The PDK used here is IHP SG13G2 with a modified .lib file: the timing, capacitance and power values were changed, while the .lef, .gds and wire RC files are unchanged. All results below are for the modified .lib, and differ from what the original PDK gives.

File: config.mk
export PLATFORM = ihp-sg13g2
export DESIGN_NAME = mem_write_arbiter
export DESIGN_NICKNAME = d
export VERILOG_FILES = /design/src/rtl/mem_write_arbiter.sv
export SDC_FILE = /design/constraint.sdc
export NUM_CORES = 1
export LEC_CHECK = 0
export BUFFER_PORTS_ARGS = -buffer_cell sg13g2_buf_2
export CAP_MARGIN = 20
export CORE_ASPECT_RATIO = 0.8
export CORE_MARGIN = 20
export CORE_UTILIZATION = 50
export DETAILED_ROUTE_END_ITERATION = 6
export LIB_FILES = /design/modified/sg13g2_stdcell_typ_1p20V_25C.lib
export PLACE_DENSITY = 0.87
export SLEW_MARGIN = 10
export SYNTH_ARGS = -nofsm -noshare
export SYNTH_HDL_FRONTEND = slang
export SYNTH_SLANG_ARGS = --single-unit
File: constraint.sdc
create_clock -name clk -period 1.3 [get_ports clk]
set_input_delay 0.065 -clock clk [delete_from_list [all_inputs] [get_ports clk]]
set_output_delay 0.065 -clock clk [all_outputs]
set_load 0.01 [all_outputs]
File: src/rtl/mem_write_arbiter.sv
// mem_write_arbiter
//   Round-robin arbiter that funnels four write requesters onto one registered
//   memory write bus, plus a bank zero-fill engine that sweeps every address of
//   one bank.
//
// Ports
//   clk, rst                 clock, synchronous active-high reset
//   req_valid/req_ready      per-requester handshake (ready is combinational)
//   req_addr_N/data_N/bank_N requester write payload, N = 0..3
//   clear_start, clear_bank  start a zero-fill of clear_bank (IDLE only)
//   memory_addr/data         registered write address / data
//   select_memory            registered bank select
//   memory_we                registered write strobe, one cycle per write
//   grant_id                 requester whose write is on the bus (0 during clear)
//   busy                     high while a clear is running
//   clear_done               pulses with the final clear write
module mem_write_arbiter #(
  parameter int N_REQ  = 4,
  parameter int ADDR_W = 10,
  parameter int DATA_W = 8
) (
  input  logic              clk,
  input  logic              rst,
  input  logic [N_REQ-1:0]  req_valid,
  output logic [N_REQ-1:0]  req_ready,
  input  logic [ADDR_W-1:0] req_addr_0,
  input  logic [ADDR_W-1:0] req_addr_1,
  input  logic [ADDR_W-1:0] req_addr_2,
  input  logic [ADDR_W-1:0] req_addr_3,
  input  logic [DATA_W-1:0] req_data_0,
  input  logic [DATA_W-1:0] req_data_1,
  input  logic [DATA_W-1:0] req_data_2,
  input  logic [DATA_W-1:0] req_data_3,
  input  logic [1:0]        req_bank_0,
  input  logic [1:0]        req_bank_1,
  input  logic [1:0]        req_bank_2,
  input  logic [1:0]        req_bank_3,
  input  logic              clear_start,
  input  logic [1:0]        clear_bank,
  output logic [ADDR_W-1:0] memory_addr,
  output logic [DATA_W-1:0] memory_data,
  output logic [1:0]        select_memory,
  output logic              memory_we,
  output logic [1:0]        grant_id,
  output logic              busy,
  output logic              clear_done
);

  localparam int GID_W = 2;
  localparam logic [0:0] S_IDLE  = 1'b0;
  localparam logic [0:0] S_CLEAR = 1'b1;
  localparam logic [ADDR_W-1:0] LAST_ADDR = '1;

  // Requester payloads gathered into packed arrays so the grant index can select them.
  logic [N_REQ-1:0][ADDR_W-1:0] addr_v;
  logic [N_REQ-1:0][DATA_W-1:0] data_v;
  logic [N_REQ-1:0][1:0]        bank_v;

  assign addr_v = {req_addr_3, req_addr_2, req_addr_1, req_addr_0};
  assign data_v = {req_data_3, req_data_2, req_data_1, req_data_0};
  assign bank_v = {req_bank_3, req_bank_2, req_bank_1, req_bank_0};

  logic [0:0]        state_q, state_d;
  logic [GID_W-1:0]  last_grant_q, last_grant_d;
  logic [ADDR_W-1:0] memory_addr_q, memory_addr_d;
  logic [DATA_W-1:0] memory_data_q, memory_data_d;
  logic [1:0]        select_memory_q, select_memory_d;
  logic              memory_we_q, memory_we_d;
  logic [GID_W-1:0]  grant_id_q, grant_id_d;
  logic              clear_done_q, clear_done_d;

  // Round-robin search starting just after the last granted requester.
  logic             gnt_found;
  logic [GID_W-1:0] gnt_idx;
  logic [GID_W-1:0] cand;

  always_comb begin
    gnt_found = 1'b0;
    gnt_idx   = '0;
    cand      = '0;
    for (int k = 1; k <= N_REQ; k++) begin
      cand = last_grant_q + k[GID_W-1:0];
      if (!gnt_found && req_valid[cand]) begin
        gnt_found = 1'b1;
        gnt_idx   = cand;
      end
    end
  end

  // A pending clear_start blocks arbitration so its cycle carries no transfer.
  logic arb_en;
  logic transfer;
  assign arb_en   = (state_q == S_IDLE) && !clear_start && !rst;
  assign transfer = arb_en && gnt_found;

  always_comb begin
    req_ready = '0;
    if (transfer) req_ready[gnt_idx] = 1'b1;
  end

  logic [ADDR_W-1:0] addr_inc;
  assign addr_inc = memory_addr_q + 1'b1;

  always_comb begin
    state_d         = state_q;
    last_grant_d    = last_grant_q;
    memory_addr_d   = memory_addr_q;
    memory_data_d   = memory_data_q;
    select_memory_d = select_memory_q;
    grant_id_d      = grant_id_q;
    memory_we_d     = 1'b0;
    clear_done_d    = 1'b0;
    case (state_q)
      S_IDLE: begin
        if (clear_start) begin
          // First clear write (address 0) goes out with the state change;
          // select_memory holds the latched bank for the whole sweep.
          state_d         = S_CLEAR;
          memory_addr_d   = '0;
          memory_data_d   = '0;
          select_memory_d = clear_bank;
          grant_id_d      = '0;
          memory_we_d     = 1'b1;
        end else if (transfer) begin
          memory_addr_d   = addr_v[gnt_idx];
          memory_data_d   = data_v[gnt_idx];
          select_memory_d = bank_v[gnt_idx];
          grant_id_d      = gnt_idx;
          last_grant_d    = gnt_idx;
          memory_we_d     = 1'b1;
        end
      end
      S_CLEAR: begin
        // The bus address doubles as the sweep counter; the last address ends
        // the clear, so the counter never wraps.
        if (memory_addr_q == LAST_ADDR) begin
          state_d = S_IDLE;
        end else begin
          memory_addr_d = addr_inc;
          memory_we_d   = 1'b1;
          clear_done_d  = (addr_inc == LAST_ADDR);
        end
      end
      default: state_d = S_IDLE;
    endcase
  end

  always_ff @(posedge clk) begin
    if (rst) begin
      state_q         <= S_IDLE;
      last_grant_q    <= GID_W'(N_REQ - 1);
      memory_addr_q   <= '0;
      memory_data_q   <= '0;
      select_memory_q <= '0;
      memory_we_q     <= 1'b0;
      grant_id_q      <= '0;
      clear_done_q    <= 1'b0;
    end else begin
      state_q         <= state_d;
      last_grant_q    <= last_grant_d;
      memory_addr_q   <= memory_addr_d;
      memory_data_q   <= memory_data_d;
      select_memory_q <= select_memory_d;
      memory_we_q     <= memory_we_d;
      grant_id_q      <= grant_id_d;
      clear_done_q    <= clear_done_d;
    end
  end

  assign memory_addr   = memory_addr_q;
  assign memory_data   = memory_data_q;
  assign select_memory = select_memory_q;
  assign memory_we     = memory_we_q;
  assign grant_id      = grant_id_q;
  assign clear_done    = clear_done_q;
  assign busy          = (state_q == S_CLEAR);

endmodule

File: ihp-sg13g2_excerpts/config.mk
# Excerpt of ihp-sg13g2/config.mk
# The design's config.mk overrides what is set with ?=.
export DONT_USE_CELLS += \
sg13g2_lgcp_1 \
sg13g2_sighold \
sg13g2_slgcp_1 \
sg13g2_dfrbp_2
export IO_PLACER_V ?= Metal2
export IO_PLACER_H ?= Metal3
export CORE_MARGIN ?= 17.5
export PLACE_DENSITY ?= 0.65
export MIN_ROUTING_LAYER    ?= Metal2
export MAX_ROUTING_LAYER    ?= Metal5
File: ihp-sg13g2_excerpts/tech.lef
# Excerpt of ihp-sg13g2/lef/sg13g2_tech.lef
LAYER Metal2
  TYPE ROUTING ;
  DIRECTION VERTICAL ;
  PITCH 0.48 ;
  WIDTH 0.20 ;
END Metal2
LAYER Metal3
  TYPE ROUTING ;
  DIRECTION HORIZONTAL ;
  PITCH 0.42 ;
  WIDTH 0.20 ;
END Metal3
LAYER Metal4
  TYPE ROUTING ;
  DIRECTION VERTICAL ;
  PITCH 0.48 ;
  WIDTH 0.20 ;
END Metal4
LAYER Metal5
  TYPE ROUTING ;
  DIRECTION HORIZONTAL ;
  PITCH 0.42 ;
  WIDTH 0.20 ;
END Metal5
# Excerpt of ihp-sg13g2/lef/sg13g2_stdcell.lef
SITE CoreSite
  CLASS CORE ;
  SIZE 0.48 BY 3.78 ;
END CoreSite
File: ihp-sg13g2_excerpts/setRC.tcl
# Excerpt of ihp-sg13g2/setRC.tcl
# kohm/um and pF/um, for estimates until the routed wires are extracted.
set_layer_rc -layer Metal2 -resistance 2.53519E-03 -capacitance 1.69121E-04
set_layer_rc -layer Metal3 -resistance 1.54329E-03 -capacitance 1.82832E-04
set_layer_rc -layer Metal4 -resistance 6.31424E-04 -capacitance 1.66454E-04
set_layer_rc -layer Metal5 -resistance 6.84051E-04 -capacitance 8.57431E-05
set_wire_rc -signal -resistance 2.07259E-03 -capacitance 1.73072E-04
set_wire_rc -clock -resistance 2.48603E-03 -capacitance 1.44812E-04
File: ihp-sg13g2_excerpts/modified/cells.lib
/* Modified .lib (not the original IHP SG13G2 values) */
/* An excerpt, not the whole library; the values are the modified ones that the flow read. Cells:
   for some kinds of gate, the type with the most instances after synthesis of run 1. Some cells of
   the worst setup path after synthesis of run 1 are included. Delay tables are given for some arcs
   of that path, cut to the rows and columns near its slews and loads. Of an arc's conditions, only
   those that set its delay on the path are kept. Further tables are examples, with their first few
   index points only. Other cells, attributes and tables are omitted. */
/* /design/modified/sg13g2_stdcell_typ_1p20V_25C.lib (modified) */
library (sg13g2_stdcell_typ_1p20V_25C) {
  delay_model : table_lookup;
  capacitive_load_unit (1,pf);
  leakage_power_unit : "1pW";
  time_unit : "1ns";
  voltage_unit : "1V";
  nom_voltage : 1.2;
  power_lut_template (POWER_7x7ds1) {
    variable_1 : input_transition_time;
    variable_2 : total_output_net_capacitance;
  }
  lu_table_template (TIMING_DELAY_7x7ds1) {
    variable_1 : input_net_transition;
    variable_2 : total_output_net_capacitance;
  }
  power_lut_template (passive_POWER_7x1ds1) {
    variable_1 : input_transition_time;
  }
  cell (sg13g2_a22oi_1) {
    area : 10.8486;
    cell_leakage_power : 81.9304;
    pin (Y) {
      direction : "output";
      function : "!((A1*A2)+(B1*B2))";
      max_capacitance : 0.3;
      timing () {
        related_pin : "A2";
        timing_sense : negative_unate;
        timing_type : combinational;
        when : "(A1 * B1)";
        cell_fall (TIMING_DELAY_7x7ds1) {
          index_1 ("0.0186, 0.0966");
          index_2 ("0.001, 0.0234");
          values ( \
            "0.0270941, 0.0802771", \
            "0.0439998, 0.101183" \
          );
        }
      }
      timing () {
        related_pin : "B2";
        timing_sense : negative_unate;
        timing_type : combinational;
        when : "(A1 * !A2)";
        cell_fall (TIMING_DELAY_7x7ds1) {
          index_1 ("0.0186, 0.0966");
          index_2 ("0.0234, 0.039");
          values ( \
            "0.0719645, 0.107821", \
            "0.0954346, 0.131678" \
          );
        }
      }
    }
    pin (A1) {
      direction : "input";
      capacitance : 0.00418987;
      rise_capacitance : 0.00415877;
      fall_capacitance : 0.00422098;
    }
    pin (A2) {
      direction : "input";
      capacitance : 0.00417918;
      rise_capacitance : 0.00424853;
      fall_capacitance : 0.00410985;
    }
    pin (B1) {
      direction : "input";
      capacitance : 0.00410112;
      rise_capacitance : 0.00428632;
      fall_capacitance : 0.00391595;
    }
    pin (B2) {
      direction : "input";
      capacitance : 0.00407078;
      rise_capacitance : 0.00415637;
      fall_capacitance : 0.0039852;
    }
  }
  cell (sg13g2_and2_1) {
    area : 9.072;
    cell_leakage_power : 77.0616;
    pin (X) {
      direction : "output";
      function : "(A*B)";
      max_capacitance : 0.3;
    }
    pin (A) {
      direction : "input";
      capacitance : 0.00376299;
      rise_capacitance : 0.00376567;
      fall_capacitance : 0.0037603;
    }
    pin (B) {
      direction : "input";
      capacitance : 0.00375346;
      rise_capacitance : 0.00383246;
      fall_capacitance : 0.00367446;
    }
  }
  cell (sg13g2_and4_2) {
    area : 16.3296;
    pin (X) {
      direction : "output";
      function : "(A*B*C*D)";
      max_capacitance : 0.6;
      timing () {
        related_pin : "C";
        timing_sense : positive_unate;
        timing_type : combinational;
        cell_rise (TIMING_DELAY_7x7ds1) {
          index_1 ("0.0966, 0.174");
          index_2 ("0.001, 0.0468, 0.078");
          values ( \
            "0.148689, 0.225255, 0.26217", \
            "0.166729, 0.24418, 0.280883" \
          );
        }
      }
    }
    pin (A) {
      direction : "input";
      capacitance : 0.00351303;
      rise_capacitance : 0.00350013;
      fall_capacitance : 0.00352595;
    }
    pin (B) {
      direction : "input";
      capacitance : 0.00368902;
      rise_capacitance : 0.00374695;
      fall_capacitance : 0.00363111;
    }
    pin (C) {
      direction : "input";
      capacitance : 0.00368578;
      rise_capacitance : 0.00375741;
      fall_capacitance : 0.00361415;
    }
    pin (D) {
      direction : "input";
      capacitance : 0.00369571;
      rise_capacitance : 0.00378127;
      fall_capacitance : 0.00361015;
    }
  }
  cell (sg13g2_buf_1) {
    area : 7.2576;
    cell_leakage_power : 81.6346;
    pin (X) {
      direction : "output";
      function : "A";
      max_capacitance : 0.3;
      timing () {
        related_pin : "A";
        timing_sense : positive_unate;
        timing_type : combinational;
        cell_rise (TIMING_DELAY_7x7ds1) {
          index_1 ("0.0186, 0.0966, 0.174");
          index_2 ("0.001, 0.0234");
          values ( \
            "0.0263415, 0.061117", \
            "0.0439764, 0.0790908", \
            "0.0550076, 0.0905129" \
          );
        }
      }
    }
    pin (A) {
      direction : "input";
      capacitance : 0.00221812;
      rise_capacitance : 0.00224688;
      fall_capacitance : 0.00218937;
    }
  }
  cell (sg13g2_dfrbpq_1) {
    area : 48.9888;
    cell_leakage_power : 250.153;
    pin (Q) {
      direction : "output";
      function : "IQ";
      max_capacitance : 0.3;
      timing () {
        related_pin : "CLK";
        timing_sense : non_unate;
        timing_type : rising_edge;
        cell_rise (TIMING_DELAY_7x7ds1) {
          index_1 ("0.0186, 0.0966, 0.174");
          index_2 ("0.0234, 0.039");
          values ( \
            "0.166167, 0.198654", \
            "0.194776, 0.227351", \
            "0.213938, 0.246503" \
          );
        }
      }
    }
    pin (CLK) {
      direction : "input";
      capacitance : 0.00279738;
      rise_capacitance : 0.00299904;
      fall_capacitance : 0.0025621;
      internal_power () {
        rise_power (passive_POWER_7x1ds1) {
          index_1 ("0.0186, 0.0966, 0.174");
          values ( \
            "0.0109363, 0.0105539, 0.01058" \
          );
        }
      }
    }
    pin (D) {
      direction : "input";
      capacitance : 0.00143382;
      rise_capacitance : 0.00142363;
      fall_capacitance : 0.00144402;
    }
    pin (RESET_B) {
      direction : "input";
      capacitance : 0.00513753;
      rise_capacitance : 0.00514756;
      fall_capacitance : 0.00512916;
    }
    ff (IQ,IQN) {
      clear : "RESET_B'";
      clocked_on : "CLK";
      next_state : "D";
    }
  }
  cell (sg13g2_inv_1) {
    area : 5.4432;
    cell_leakage_power : 25.2013;
    pin (Y) {
      direction : "output";
      function : "!(A)";
      max_capacitance : 0.3;
      timing () {
        related_pin : "A";
        timing_sense : negative_unate;
        timing_type : combinational;
        cell_rise (TIMING_DELAY_7x7ds1) {
          index_1 ("0.0186, 0.0966");
          index_2 ("0.001, 0.0234");
          values ( \
            "0.0111049, 0.0458443", \
            "0.02151, 0.0687847" \
          );
        }
      }
    }
    pin (A) {
      direction : "input";
      capacitance : 0.00309685;
      rise_capacitance : 0.00315274;
      fall_capacitance : 0.00304097;
    }
  }
  cell (sg13g2_mux4_1) {
    area : 38.1024;
    cell_leakage_power : 237.137;
    pin (X) {
      direction : "output";
      function : "(A0*(!S0*!S1))+(A1*(S0*!S1))+(A2*(!S0*S1))+(A3*(S0*S1))";
      max_capacitance : 0.3;
      timing () {
        related_pin : "A0";
        timing_sense : positive_unate;
        timing_type : combinational;
        cell_rise (TIMING_DELAY_7x7ds1) {
          index_1 ("0.0186, 0.0966");
          index_2 ("0.001, 0.0234, 0.039");
          values ( \
            "0.120994, 0.191114, 0.230685", \
            "0.149992, 0.220231, 0.259817" \
          );
        }
      }
      internal_power () {
        related_pin : "S1";
        rise_power (POWER_7x7ds1) {
          index_1 ("0.0186, 0.0966");
          index_2 ("0.001, 0.0234, 0.039");
          values ( \
            "0.00892376, 0.0092828, 0.00933764", \
            "0.00927584, 0.00971072, 0.00973928" \
          );
        }
      }
    }
    pin (A0) {
      direction : "input";
      capacitance : 0.00370059;
      rise_capacitance : 0.00375842;
      fall_capacitance : 0.00364276;
    }
    pin (A1) {
      direction : "input";
      capacitance : 0.00367045;
      rise_capacitance : 0.00372473;
      fall_capacitance : 0.00361619;
    }
    pin (A2) {
      direction : "input";
      capacitance : 0.0036988;
      rise_capacitance : 0.00375432;
      fall_capacitance : 0.00364327;
    }
    pin (A3) {
      direction : "input";
      capacitance : 0.00378094;
      rise_capacitance : 0.00383491;
      fall_capacitance : 0.00372695;
    }
    pin (S0) {
      direction : "input";
      capacitance : 0.0109709;
      rise_capacitance : 0.0130748;
      fall_capacitance : 0.00886698;
    }
    pin (S1) {
      direction : "input";
      capacitance : 0.00667401;
      rise_capacitance : 0.00674749;
      fall_capacitance : 0.00660052;
    }
  }
  cell (sg13g2_nand2_1) {
    area : 7.2576;
    cell_leakage_power : 49.5598;
    pin (Y) {
      direction : "output";
      function : "!(A*B)";
      max_capacitance : 0.3;
      timing () {
        related_pin : "A";
        timing_sense : negative_unate;
        timing_type : combinational;
        cell_rise (TIMING_DELAY_7x7ds1) {
          index_1 ("0.0186, 0.0966, 0.174");
          index_2 ("0.001, 0.0234, 0.039");
          values ( \
            "0.0127221, 0.0486418, 0.0728538", \
            "0.0244751, 0.0725273, 0.097603", \
            "0.0303404, 0.0914525, 0.119523" \
          );
        }
      }
    }
    pin (A) {
      direction : "input";
      capacitance : 0.00334768;
      rise_capacitance : 0.00339606;
      fall_capacitance : 0.0032993;
    }
    pin (B) {
      direction : "input";
      capacitance : 0.00345462;
      rise_capacitance : 0.00359139;
      fall_capacitance : 0.00331783;
    }
  }
  cell (sg13g2_nor2_1) {
    area : 7.2576;
    cell_leakage_power : 29.8525;
    pin (Y) {
      direction : "output";
      function : "!(A+B)";
      max_capacitance : 0.3;
      timing () {
        related_pin : "A";
        timing_sense : negative_unate;
        timing_type : combinational;
        cell_rise (TIMING_DELAY_7x7ds1) {
          index_1 ("0.0186, 0.0966");
          index_2 ("0.001, 0.0234, 0.039");
          values ( \
            "0.0247493, 0.102021, 0.154991", \
            "0.0387103, 0.120384, 0.173531" \
          );
        }
      }
    }
    pin (A) {
      direction : "input";
      capacitance : 0.00428736;
      rise_capacitance : 0.00424717;
      fall_capacitance : 0.00432754;
    }
    pin (B) {
      direction : "input";
      capacitance : 0.00411587;
      rise_capacitance : 0.00421981;
      fall_capacitance : 0.00401193;
    }
  }
  cell (sg13g2_o21ai_1) {
    area : 9.072;
    cell_leakage_power : 72.1848;
    pin (Y) {
      direction : "output";
      function : "!((A1+A2)*B1)";
      max_capacitance : 0.3;
      timing () {
        related_pin : "B1";
        timing_sense : negative_unate;
        timing_type : combinational;
        when : "(!A1 * A2)";
        cell_rise (TIMING_DELAY_7x7ds1) {
          index_1 ("0.0186, 0.0966");
          index_2 ("0.001, 0.0234");
          values ( \
            "0.0225417, 0.0893222", \
            "0.0429931, 0.12664" \
          );
        }
      }
      internal_power () {
        related_pin : "B1";
        rise_power (POWER_7x7ds1) {
          index_1 ("0.0186, 0.0966");
          index_2 ("0.001, 0.0234");
          values ( \
            "0.00169162, 0.0022046", \
            "0.00153842, 0.00196884" \
          );
        }
      }
    }
    pin (A1) {
      direction : "input";
      capacitance : 0.00441673;
      rise_capacitance : 0.00453808;
      fall_capacitance : 0.00429539;
    }
    pin (A2) {
      direction : "input";
      capacitance : 0.00437619;
      rise_capacitance : 0.00462108;
      fall_capacitance : 0.00413129;
    }
    pin (B1) {
      direction : "input";
      capacitance : 0.00420462;
      rise_capacitance : 0.0043225;
      fall_capacitance : 0.00408673;
    }
  }
  cell (sg13g2_or2_1) {
    area : 9.072;
    cell_leakage_power : 56.2985;
    pin (X) {
      direction : "output";
      function : "(A+B)";
      max_capacitance : 0.3;
      timing () {
        related_pin : "A";
        timing_sense : positive_unate;
        timing_type : combinational;
        cell_rise (TIMING_DELAY_7x7ds1) {
          index_1 ("0.0186, 0.0966");
          index_2 ("0.001, 0.0234, 0.039");
          values ( \
            "0.0383294, 0.0831919, 0.112726", \
            "0.0636007, 0.108819, 0.13839" \
          );
        }
      }
    }
    pin (A) {
      direction : "input";
      capacitance : 0.00365375;
      rise_capacitance : 0.00363976;
      fall_capacitance : 0.00366772;
    }
    pin (B) {
      direction : "input";
      capacitance : 0.00339974;
      rise_capacitance : 0.00347646;
      fall_capacitance : 0.003323;
    }
  }
  cell (sg13g2_tiehi) {
    area : 7.2576;
    cell_leakage_power : 24.9684;
    pin (L_HI) {
      direction : "output";
      function : "1";
    }
  }
}
# results with the modified .lib
# ---- Word-level counts from Yosys, hierarchy flattened
# Cells that the tools add are included.
dict set report totals {
  input_bits 89
  reg_bits 27
  output_inout_bits 29
  elab_cells 82
}
dict set report op_classes {
  reduce_logical 17
  addsub 4
  n_eq_ne 4
  n_bitwise 2
  order_cmp 6
  mux 41
}
# cell count
set ops {}
lappend ops {{10-bit 2-to-1 mux} 4}
lappend ops {{8-bit 2-to-1 mux} 3}
lappend ops {{10-bit binary-select mux with 2-bit select} 1}
lappend ops {{10-bit == test (second input constant)} 2}
lappend ops {{10-bit case mux with 2 select lines} 1}
lappend ops {{2-bit 2-to-1 mux} 9}
lappend ops {{8-bit binary-select mux with 2-bit select} 1}
lappend ops {{2-bit by 3-bit < comparator with 1-bit output (second input constant)} 5}
lappend ops {{1-bit 2-to-1 mux} 13}
lappend ops {{10-bit by 1-bit adder with 10-bit output (second input constant)} 1}
lappend ops {{1-bit binary-select mux with 2-bit select} 4}
lappend ops {{1-bit logical AND} 7}
lappend ops {{1-bit logical NOT} 5}
lappend ops {{2-bit adder (second input constant)} 2}
lappend ops {{2-bit binary-select mux with 2-bit select} 1}
lappend ops {{4-bit 2-to-1 mux} 1}
lappend ops {{1-bit case mux with 2 select lines} 2}
lappend ops {{2-bit AND reduction} 2}
lappend ops {{3-bit != test (second input constant)} 1}
lappend ops {{3-bit AND reduction} 1}
lappend ops {{3-bit OR reduction} 1}
lappend ops {{2-bit by 1-bit adder with 2-bit output (second input constant)} 1}
lappend ops {{1-bit demux with 2-bit select} 1}
lappend ops {{2-bit by 1-bit greater-or-equal comparator with 1-bit output (second input constant)} 1}
lappend ops {{other kinds (3)} 4}

# ---- Longest topological paths before layout
# Gate-level depths: netlist of run 1.
dict set report depth {
  depth_word 18
  depth_mapped 9
  ltp_nobuf 6
}

# ---- Least setup slack after synthesis of run 1
# No wires, ideal clock.
dict set report synth_timing {
  kind {reg2reg}
  start {register memory_addr_q[2], in the netlist memory_addr[2]}
  end {register memory_addr_q[7], in the netlist memory_addr[7]}
  t_arrival_ns 0.783
  path_stages_with_launch 7
  path_slack_ns 0.423
  t_required_ns 1.206
  path_buffers 0
  setup_ns 0.094
  synth_period_minus_slack_ns 0.877
  cell_sequence {dfrbpq_1 > and4_2 > and4_2 > a22oi_1 > o21ai_1 > a22oi_1 > o21ai_1}
}
dict set report synth_between {
  elab_chain_len 3
  elab_cells_between_ends 6
  cone_classes {add/sub: 1; eq/ne: 2; mux: 2; reduce/logical: 1}
}
# element line
set synth_rtl {}
lappend synth_rtl {{from (decl)} 65} ;# logic [ADDR_W-1:0] memory_addr_q, memory_addr_d;
lappend synth_rtl {{from (signal assigned)} 161} ;# memory_addr_q <= memory_addr_d;
lappend synth_rtl {{10-bit by 1-bit adder with 10-bit output or 10-bit == test (tied branches)} {102, 136}}
lappend synth_rtl {{10-bit 2-to-1 mux or 2-bit != test (tied branches)} -}
lappend synth_rtl {{10-bit case mux with 2 select lines or 2-bit AND reduction (tied branches)} -}
# Several ways; a longest one is shown, not always the timed one. The select of a mux whose other input is x is not followed.
# A chain may end at the register's enable or synchronous reset.

# ---- Final worst setup path of run 1
dict set report layout_timing {
  start {register state_q, in the netlist busy}
  end {output port req_ready[1]}
}
dict set report layout_between {
  elab_chain_len 5
}
# element line
set layout_rtl {}
lappend layout_rtl {{from (decl)} 63} ;# logic [0:0] state_q, state_d;
lappend layout_rtl {{from (signal assigned)} 159} ;# state_q <= state_d;
lappend layout_rtl {{1-bit NOT (no line)} -}
lappend layout_rtl {{1-bit logical AND (2 in series)} 93} ;# assign arb_en = (state_q == S_IDLE) && !clear_start && !rst;
lappend layout_rtl {{1-bit logical AND} 94} ;# assign transfer = arb_en && gnt_found;
lappend layout_rtl {{4-bit 2-to-1 mux} 98} ;# if (transfer) req_ready[gnt_idx] = 1'b1;
lappend layout_rtl {{to (decl)} 25} ;# output logic [N_REQ-1:0] req_ready,
# Every way passes these cells.

# ---- The excerpt's cells in the synthesized netlist of run 1
# lib_cell count total_area_um2
set synth_cell_usage {}
lappend synth_cell_usage {dfrbpq_1 27 1322.7}
lappend synth_cell_usage {o21ai_1 21 190.5}
lappend synth_cell_usage {mux4_1 20 762.0}
lappend synth_cell_usage {inv_1 18 98.0}
lappend synth_cell_usage {a22oi_1 15 162.7}
lappend synth_cell_usage {nand2_1 14 101.6}
lappend synth_cell_usage {nor2_1 13 94.3}
lappend synth_cell_usage {buf_1 7 50.8}
lappend synth_cell_usage {or2_1 5 45.4}
lappend synth_cell_usage {and2_1 3 27.2}
lappend synth_cell_usage {and4_2 2 32.7}
lappend synth_cell_usage {tiehi 1 7.3}
lappend synth_cell_usage {{types not in the excerpt (13)} 50 511.7}
lappend synth_cell_usage {total 196 3406.9}

# ---- Slew, load and delay along the worst setup path after synthesis of run 1
# No wires, ideal clock.
dict set report synth_launch {
  kind {reg2reg}
  launch_clk_at_ns 0.0000
}
# lib_cell arc edge_in_out input_slew_ns load_cap_pF cell_delay_ns t_out_ns
set synth_arcs {}
lappend synth_arcs {dfrbpq_1 {CLK -> Q} {rise -> rise} 0.0000 0.0325 0.1784 0.1784}
lappend synth_arcs {and4_2 {C -> X} {rise -> rise} 0.1048 0.0200 0.1825 0.3608}
lappend synth_arcs {and4_2 {D -> X} {rise -> rise} 0.0582 0.0237 0.1784 0.5392}
lappend synth_arcs {a22oi_1 {B2 -> Y} {rise -> fall} 0.0639 0.0237 0.0863 0.6255}
lappend synth_arcs {o21ai_1 {B1 -> Y} {fall -> rise} 0.0906 0.0042 0.0534 0.6789}
lappend synth_arcs {a22oi_1 {A2 -> Y} {rise -> fall} 0.0699 0.0041 0.0460 0.7249}
lappend synth_arcs {o21ai_1 {A2 -> Y} {fall -> rise} 0.0360 0.0014 0.0585 0.7834}
dict set report synth_capture {
  t_arrival_ns 0.7834
  t_required_ns 1.2065
  path_slack_ns 0.4230
}

# results with the modified .lib
==> run_results.csv, run 1 <==
group,metric,value,unit
layout,syn_to_final_growth,39.08,%
synthesis,synth.area.top_cells,"dfrbpq_1, mux4_1, o21ai_1, a22oi_1, nand2_1",
synthesis,synth-simple-area-share,0.1667,
timing,finClkSkew,0.004060,ns
floorplanning,rows,18,
synthesis,synth-compound-area-share,0.1511,
grt,grt_overflow,0,
route,dr.pass1.iters,4,
route,drcViolationCount,0,
synthesis,yosysTopAreaCellShare,0.3882,
route,drtAntennaViolNets,0,
layout,n_antenna_cell,0,
route,vias_per_cell,5.989,
timing,slew_headroom,0.9018,
floorplanning,core_area,6238,sq um
critical_path,cp-endpoint,"req_ready[1]",
timing,hold_viol_final,0,
synthesis,syn_area,3407,sq um
route,wl_per_cell,28.80,microns
critical_path,reg2reg_depth,6,
hold_path,hp-class,"primary input to flop",
timing,fin_crit_sh,0.7854,
synthesis,synth-xor-area-share,0,
clock_network,clk-insertion-delay-late,0.10,ns
clock_network,numClockSinks,27,
clock_network,cts.clk_slew.worst_paths,0.02,ns
critical_path,cp.required,1.24,ns
clock_network,cts_hold_buf,0,
route,dr.first_iter.drc_count,119,
timing,drv_fanout,0,
timing,period_needed,1.021,ns
timing,rsz0062_at_grt,"false",
clock_network,tritoncts,"built",
critical_path,end_kind,"output port",
critical_path,crit_chain,"buf_1 -> nor2_1 -> nor2b_1 -> buf_1 -> nand2_1 -> nor2_1 -> buf_2",
route,vias,2084,
critical_path,criticalPathCategory,"flop to output port",
grt,grt_max_degree,9,
placed_design,dp_hpwl,8521,microns
floorplanning,tap_cells,0,
synthesis,syn_inst,196,
clock_network,cts-root-buf,"buf_4",
layout,nNetsFinal,438,
job,drv_cap,0,
synthesis,synthMuxAreaShare,0.2290,
floorplanning,initial_core_util,0.5462,
placed_design,placed_area,4661,sq um
critical_path,critPathSlowestCell,"nor2b_1",
critical_path,reg2reg_setup_slack,0.29,ns
synthesis,synth_area_leader_cell,"dfrbpq_1",
clock_network,cts_resized,0,
clock_network,numCtsBuffers,5,
power,p_leak,64.24,nW
synthesis,yosysSeqAreaShare,0.3882,
synthesis,ys_warn_count,1,
timing,setup_viol,0,
timing,drv_slew,0,
floorplanning,die_y,113.8,microns
timing,fin_tns_setup,0,ns
critical_path,critPathLaunchType,"flop",
placed_design,gp_congestion,0.5776,
synthesis,synth-seq-cells,27,
floorplanning,dieArea,15060,sq um
synthesis,syn_area_per_cell,17.38,sq um
status,status,"finished clean",
clock_network,cts_max_level,2,
synthesis,synth_comb_area_leader,"multiplexers",
layout,final_cell_area,4739,sq um
floorplanning,top_level_ports,118,
floorplanning,die_w,132.3,microns
critical_path,rr_endpoint,"memory_addr[2]",
power,powerDensity,491.7,nW/um^2
critical_path,timing.critical_path.from,"busy",
grt,antenna_found_initial,0,
critical_path,rr_startpoint,"memory_addr[1]",
critical_path,critPathArrivalTime,0.96,ns
timing,worst_pin_slew,0.2463,ns
layout,drive_above_1_share,0.3621,
placed_design,port_buffers,117,
clock_network,cts_buffer_depth,2,
timing,max_freq,979.5,MHz
synthesis,synthDistinctLibCells,25,
critical_path,critPathMaxStageDelay,0.23,ns
grt,grt_pass1_wl,14850,microns
grt,grt_util_all_layers,0.09189,
grt,first_global_vias,2074,
clock_network,post-cts-setup-buffers,0,
critical_path,crit_fanout,8,
power,vdd_ir_drop_max,6029,uV
route,wirelength,10020,microns
==> power by group <==
part | switching (mW) | total [mW] | internal, mW
sequential | 0.0508 | 1.25 | 1.20
combinational | 0.284 | 0.691 | 0.406
clock | 0.183 | 0.389 | 0.206
==> cells in the final DEF, fill, tap and decap left out, drive strengths merged, types with 3 or more instances in the layout <==
cell type,instances
nand3,7
a21oi,10
or2,5
tiehi,27
and2,3
buf,138
a221oi,4
nand2,14
o21ai,21
dfrbpq,27
nor2,13
nand2b,6
a22oi,15
mux4,20
nor3,7
inv,19
nand4,4
==> layout make-up <==
class / count / area (sq um)
clock buffer: 5 / 72.58
clock inverter: 1 / 5.443
fill: 285 / 1499
inverter: 18 / 97.98
multi-input combinational: 137 / 1863
sequential: 27 / 1323
tie: 27 / 196.0
timing repair buffer: 133 / 1181
==> per-layer routing <==
| layer | part of all wire | global-route usage | wire (microns) |
|---|---|---|---|
| Metal5 | 0 | 0 | 0 |
| Metal4 | 0.035 | 0 | 349 |
| Metal2 | 0.57 | 0.2596 | 5704 |
| Metal3 | 0.40 | 0.1277 | 3969 |
==> synthesized netlist by cell type <==
master	count
o21ai_1	21
mux2_1	1
nand4_1	4
buf_2	4
mux4_1	20
a221oi_1	4
nor4_1	1
buf_4	2
inv_1	18
and2_1	3
tiehi	1
buf_1	7
a22oi_1	15
and4_2	2
a21o_1	1
or2_1	5
nor2b_1	2
nand2b_1	6
nor2_1	13
dfrbpq_1	27
nand2_1	14
nor3_1	7
a21oi_1	10
nand3_1	7
nand3b_1	1
==> worst max-delay path, delay by kind of cell, from the launching register on <==
family / cells / cell delay [ns]
simple gates: 4 / 0.45
buf+inv: 3 / 0.25
flops: 1 / 0.15
==> kinds of logic after synthesis <==
family,after synthesis
simple gates,65
mux,21
flops,27
other cells,1
buf+inv,31
compound gates,51
==> per-stage QoR <==
step	setup slack (ns)	hold slack [ns]	instances	total power [mW]	utilization
global route	0.2062	0.07538	348	2.413	0.7597
floorplan	0.4230	0.1419	222	1.690	-
global placement	0.3484	0.1767	342	1.924	0.7472
detailed placement	0.2967	0.1780	342	1.943	0.7472
finish	0.2790	0.07612	348	2.330	0.7597
CTS	0.2867	0.07177	348	2.337	0.7597
==> sequential cells by signal, indices dropped and copies added, names as in the netlist <==
name           cells
memory_data        8
memory_we          1
select_memory      2
clear_done         1
grant_id           2
last_grant_q       2
memory_addr       10
busy               1
==> how the worst min path moves through the flow <==
| stage | slack, ns | cells past startpoint | from | endpoint |
|---|---|---|---|---|
| finish | 0.08 | 3 | clear_bank[0] | select_memory[0] |
| global route | 0.08 | 3 | clear_bank[0] | select_memory[0] |
| CTS | 0.07 | 3 | clear_bank[0] | select_memory[0] |
| detailed placement | 0.18 | 3 | clear_bank[0] | select_memory[0] |
| global placement | 0.18 | 3 | clear_bank[0] | select_memory[0] |
| floorplan | 0.14 | 2 | clear_bank[0] | select_memory[0] |
(Power assumes the default switching activity.)
==> run 2, diff against run 1 <==
--- a/config.mk
+++ b/config.mk
@@ -9,10 +9,10 @@
 export CAP_MARGIN = 20
 export CORE_ASPECT_RATIO = 0.8
 export CORE_MARGIN = 20
-export CORE_UTILIZATION = 50
+export CORE_UTILIZATION = 47
 export DETAILED_ROUTE_END_ITERATION = 6
 export LIB_FILES = /design/modified/sg13g2_stdcell_typ_1p20V_25C.lib
-export PLACE_DENSITY = 0.87
+export PLACE_DENSITY = 0.82
 export SLEW_MARGIN = 10
 export SYNTH_ARGS = -nofsm -noshare
 export SYNTH_HDL_FRONTEND = slang
==> constraint.sdc (replaced) <==
create_clock -name clk -period 1.1 [get_ports clk]
set_input_delay 0.055 -clock clk [delete_from_list [all_inputs] [get_ports clk]]
set_output_delay 0.055 -clock clk [all_outputs]
set_load 0.01 [all_outputs]
# results with the modified .lib
==> run_results.csv, run 2 (same netlist as run 1, synthesis figures left out) <==
group,metric,value,unit
critical_path,criticalPathCategory,"flop to flop",
route,dr.pass1.iters,4,
timing,slew_headroom,0.9105,
timing,period_needed,0.9863,ns
hold_path,hp-class,"primary input to flop",
critical_path,end_kind,"flop",
layout,n_antenna_cell,0,
timing,fin_crit_sh,0.8967,
critical_path,critPathSlowestCell,"dfrbpq_1",
power,p_sw_frac,0.2156,
power,clock_power_share,0.159,
power,p_switching,0.5952,mW
timing,rsz0062_at_grt,"false",
clock_network,cts_buffer_depth,2,
layout,mostFrequentLayoutCell,"buf_2",
floorplanning,dieArea,15700,sq um
critical_path,critPathArrivalTime,1.00,ns
layout,instances_no_fill,348,
layout,syn_to_final_growth,40.15,%
timing,drv_slew,0,
clock_network,cts_max_level,2,
grt,grt_max_degree,9,
placed_design,port_buffers,117,
clock_network,clk-insertion-delay-late,0.10,ns
route,vias,1951,
placed_design,numPlacedInstances,342,
timing,drv_fanout,0,
layout,mostFrequentLayoutCells,"buf_2, dfrbpq_1, tiehi, o21ai_1, mux4_1",
clock_network,cts-root-buf,"buf_4",
floorplanning,core_area,6791,sq um
hold_path,min_delay_path_depth,3,
timing,worst_pin_slew,0.2243,ns
route,drcViolationCount,0,
floorplanning,initial_core_util,0.5017,
power,intPower,2.165,mW
route,top_layer,"Metal5",
floorplanning,die_w,135.2,microns
critical_path,crit_top_cell,"o21ai_1",
route,metal3_length,3922,microns
clock_network,numClockSinks,27,
route,dr.first_iter.drc_count,141,
layout,drive_above_1_share,0.3736,
floorplanning,top_level_ports,118,
route,vias_per_cell,5.606,
placed_design,gp_congestion,0.5944,
clock_network,post-cts-setup-buffers,0,
power,p_leak,77.43,nW
timing,max_freq,1014,MHz
timing,fin_tns_setup,0,ns
timing,whs,0.07280,ns
floorplanning,die_y,116.2,microns
critical_path,cp.required,1.11,ns
clock_network,cts_resized,0,
clock_network,tritoncts,"built",
power,sequentialPowerShare,0.536,
grt,grt_overflow,0,
floorplanning,tap_cells,0,
critical_path,crit_fanout,7,
grt,first_global_vias,2012,
placed_design,pre_cts_slack,0.1414,ns
power,powerDensity,578.0,nW/um^2
timing,final.setup.worst_slack,0.1137,ns
layout,largest_register_ffs,10,
route,wl_per_cell,27.61,microns
layout,nFillCells,337,
route,drtAntennaViolNets,0,
grt,grt_pass1_wl,14130,microns
critical_path,reg2reg_depth,6,
floorplanning,rows,19,
job,drv_cap,0,
critical_path,crit_chain,"and4_2 -> nand4_1 -> o21ai_1 -> o21ai_1 -> o21ai_1 -> a21o_1",
grt,grt_util_all_layers,0.08259,
route,routed-wl-metal4,191,microns
clock_network,cts.clk_slew.worst_paths,0.03,ns
timing,hold_viol_final,0,
status,status,"finished clean",
critical_path,path_depth,6,
timing,setup_viol,0,
placed_design,dp_hpwl,8292,microns
clock_network,cts_hold_buf,0,
timing,finClkSkew,0.002539,ns
critical_path,critPathLaunchType,"flop",
power,pwr-share-comb,0.305,
layout,nNetsFinal,438,
critical_path,path_buf_inv,0,
power,vdd_ir_drop_max,7919,uV
critical_path,crit_family,"compound AO/OA/AOI/OAI gates",
route,wl_metal2,5480,microns
critical_path,critPathMaxStageDelay,0.20,ns
grt,antenna_found_initial,0,
clock_network,numCtsBuffers,5,
route,wirelength,9607,microns
[run 2: layout make-up]
cell class | instances | area [sq um] | share of cell area
Tie cell | 27 | 196.0 | 0.04103
Multi-Input combinational cell | 137 | 1863 | 0.3902
Sequential cell | 27 | 1323 | 0.2770
Clock buffer | 5 | 72.58 | 0.01520
Inverter | 18 | 97.98 | 0.02052
Clock inverter | 1 | 5.443 | 0.001140
Timing Repair Buffer | 133 | 1217 | 0.2549
[run 2: power by group through the flow]
| stage | sequential [mW] | clock (mW) | combinational (mW) |
|---|---|---|---|
| after floorplan | 1.49 | 0 | 0.509 |
| after global placement | 1.48 | 0 | 0.820 |
| after detailed placement | 1.49 | 0 | 0.838 |
| after CTS | 1.48 | 0.450 | 0.840 |
| after global routing | 1.49 | 0.479 | 0.888 |
| final | 1.48 | 0.440 | 0.842 |
[run 2: worst min-delay path: cells and delay by family]
| kind | cells | cell delay [ns] |
|---|---|---|
| and+or+nand+nor | 1 | 0.03 |
| buffers and inverters | 1 | 0.03 |
| AOI/OAI and AO/OA | 1 | 0.03 |
[run 2: path summary, 6_finish.rpt]
path | start | to | slack (ns)
max reg2reg | memory_addr[2] | memory_addr[6] | 0.11
min | clear_bank[0] | select_memory[0] | 0.07
min reg2reg | memory_data[6] | memory_data[6] | 0.20
max | memory_addr[2] | memory_addr[6] | 0.11
[run 2: stage by stage]
step | cell area (sq um) | power [mW] | utilization
after detailed placement | 4697 | 2.324 | 0.6917
after floorplan | 3596 | 1.997 | -
after CTS | 4776 | 2.767 | 0.7032
after global routing | 4776 | 2.852 | 0.7032
after global placement | 4697 | 2.302 | 0.6917
final | 4776 | 2.760 | 0.7032
[run 2: per-layer routing]
metal / track usage / vias to the layer above
Metal5: 0 / -
Metal4: 0 / 2
Metal3: 0.1252 / 40
Metal2: 0.2146 / 864
Metal1: - / 1045
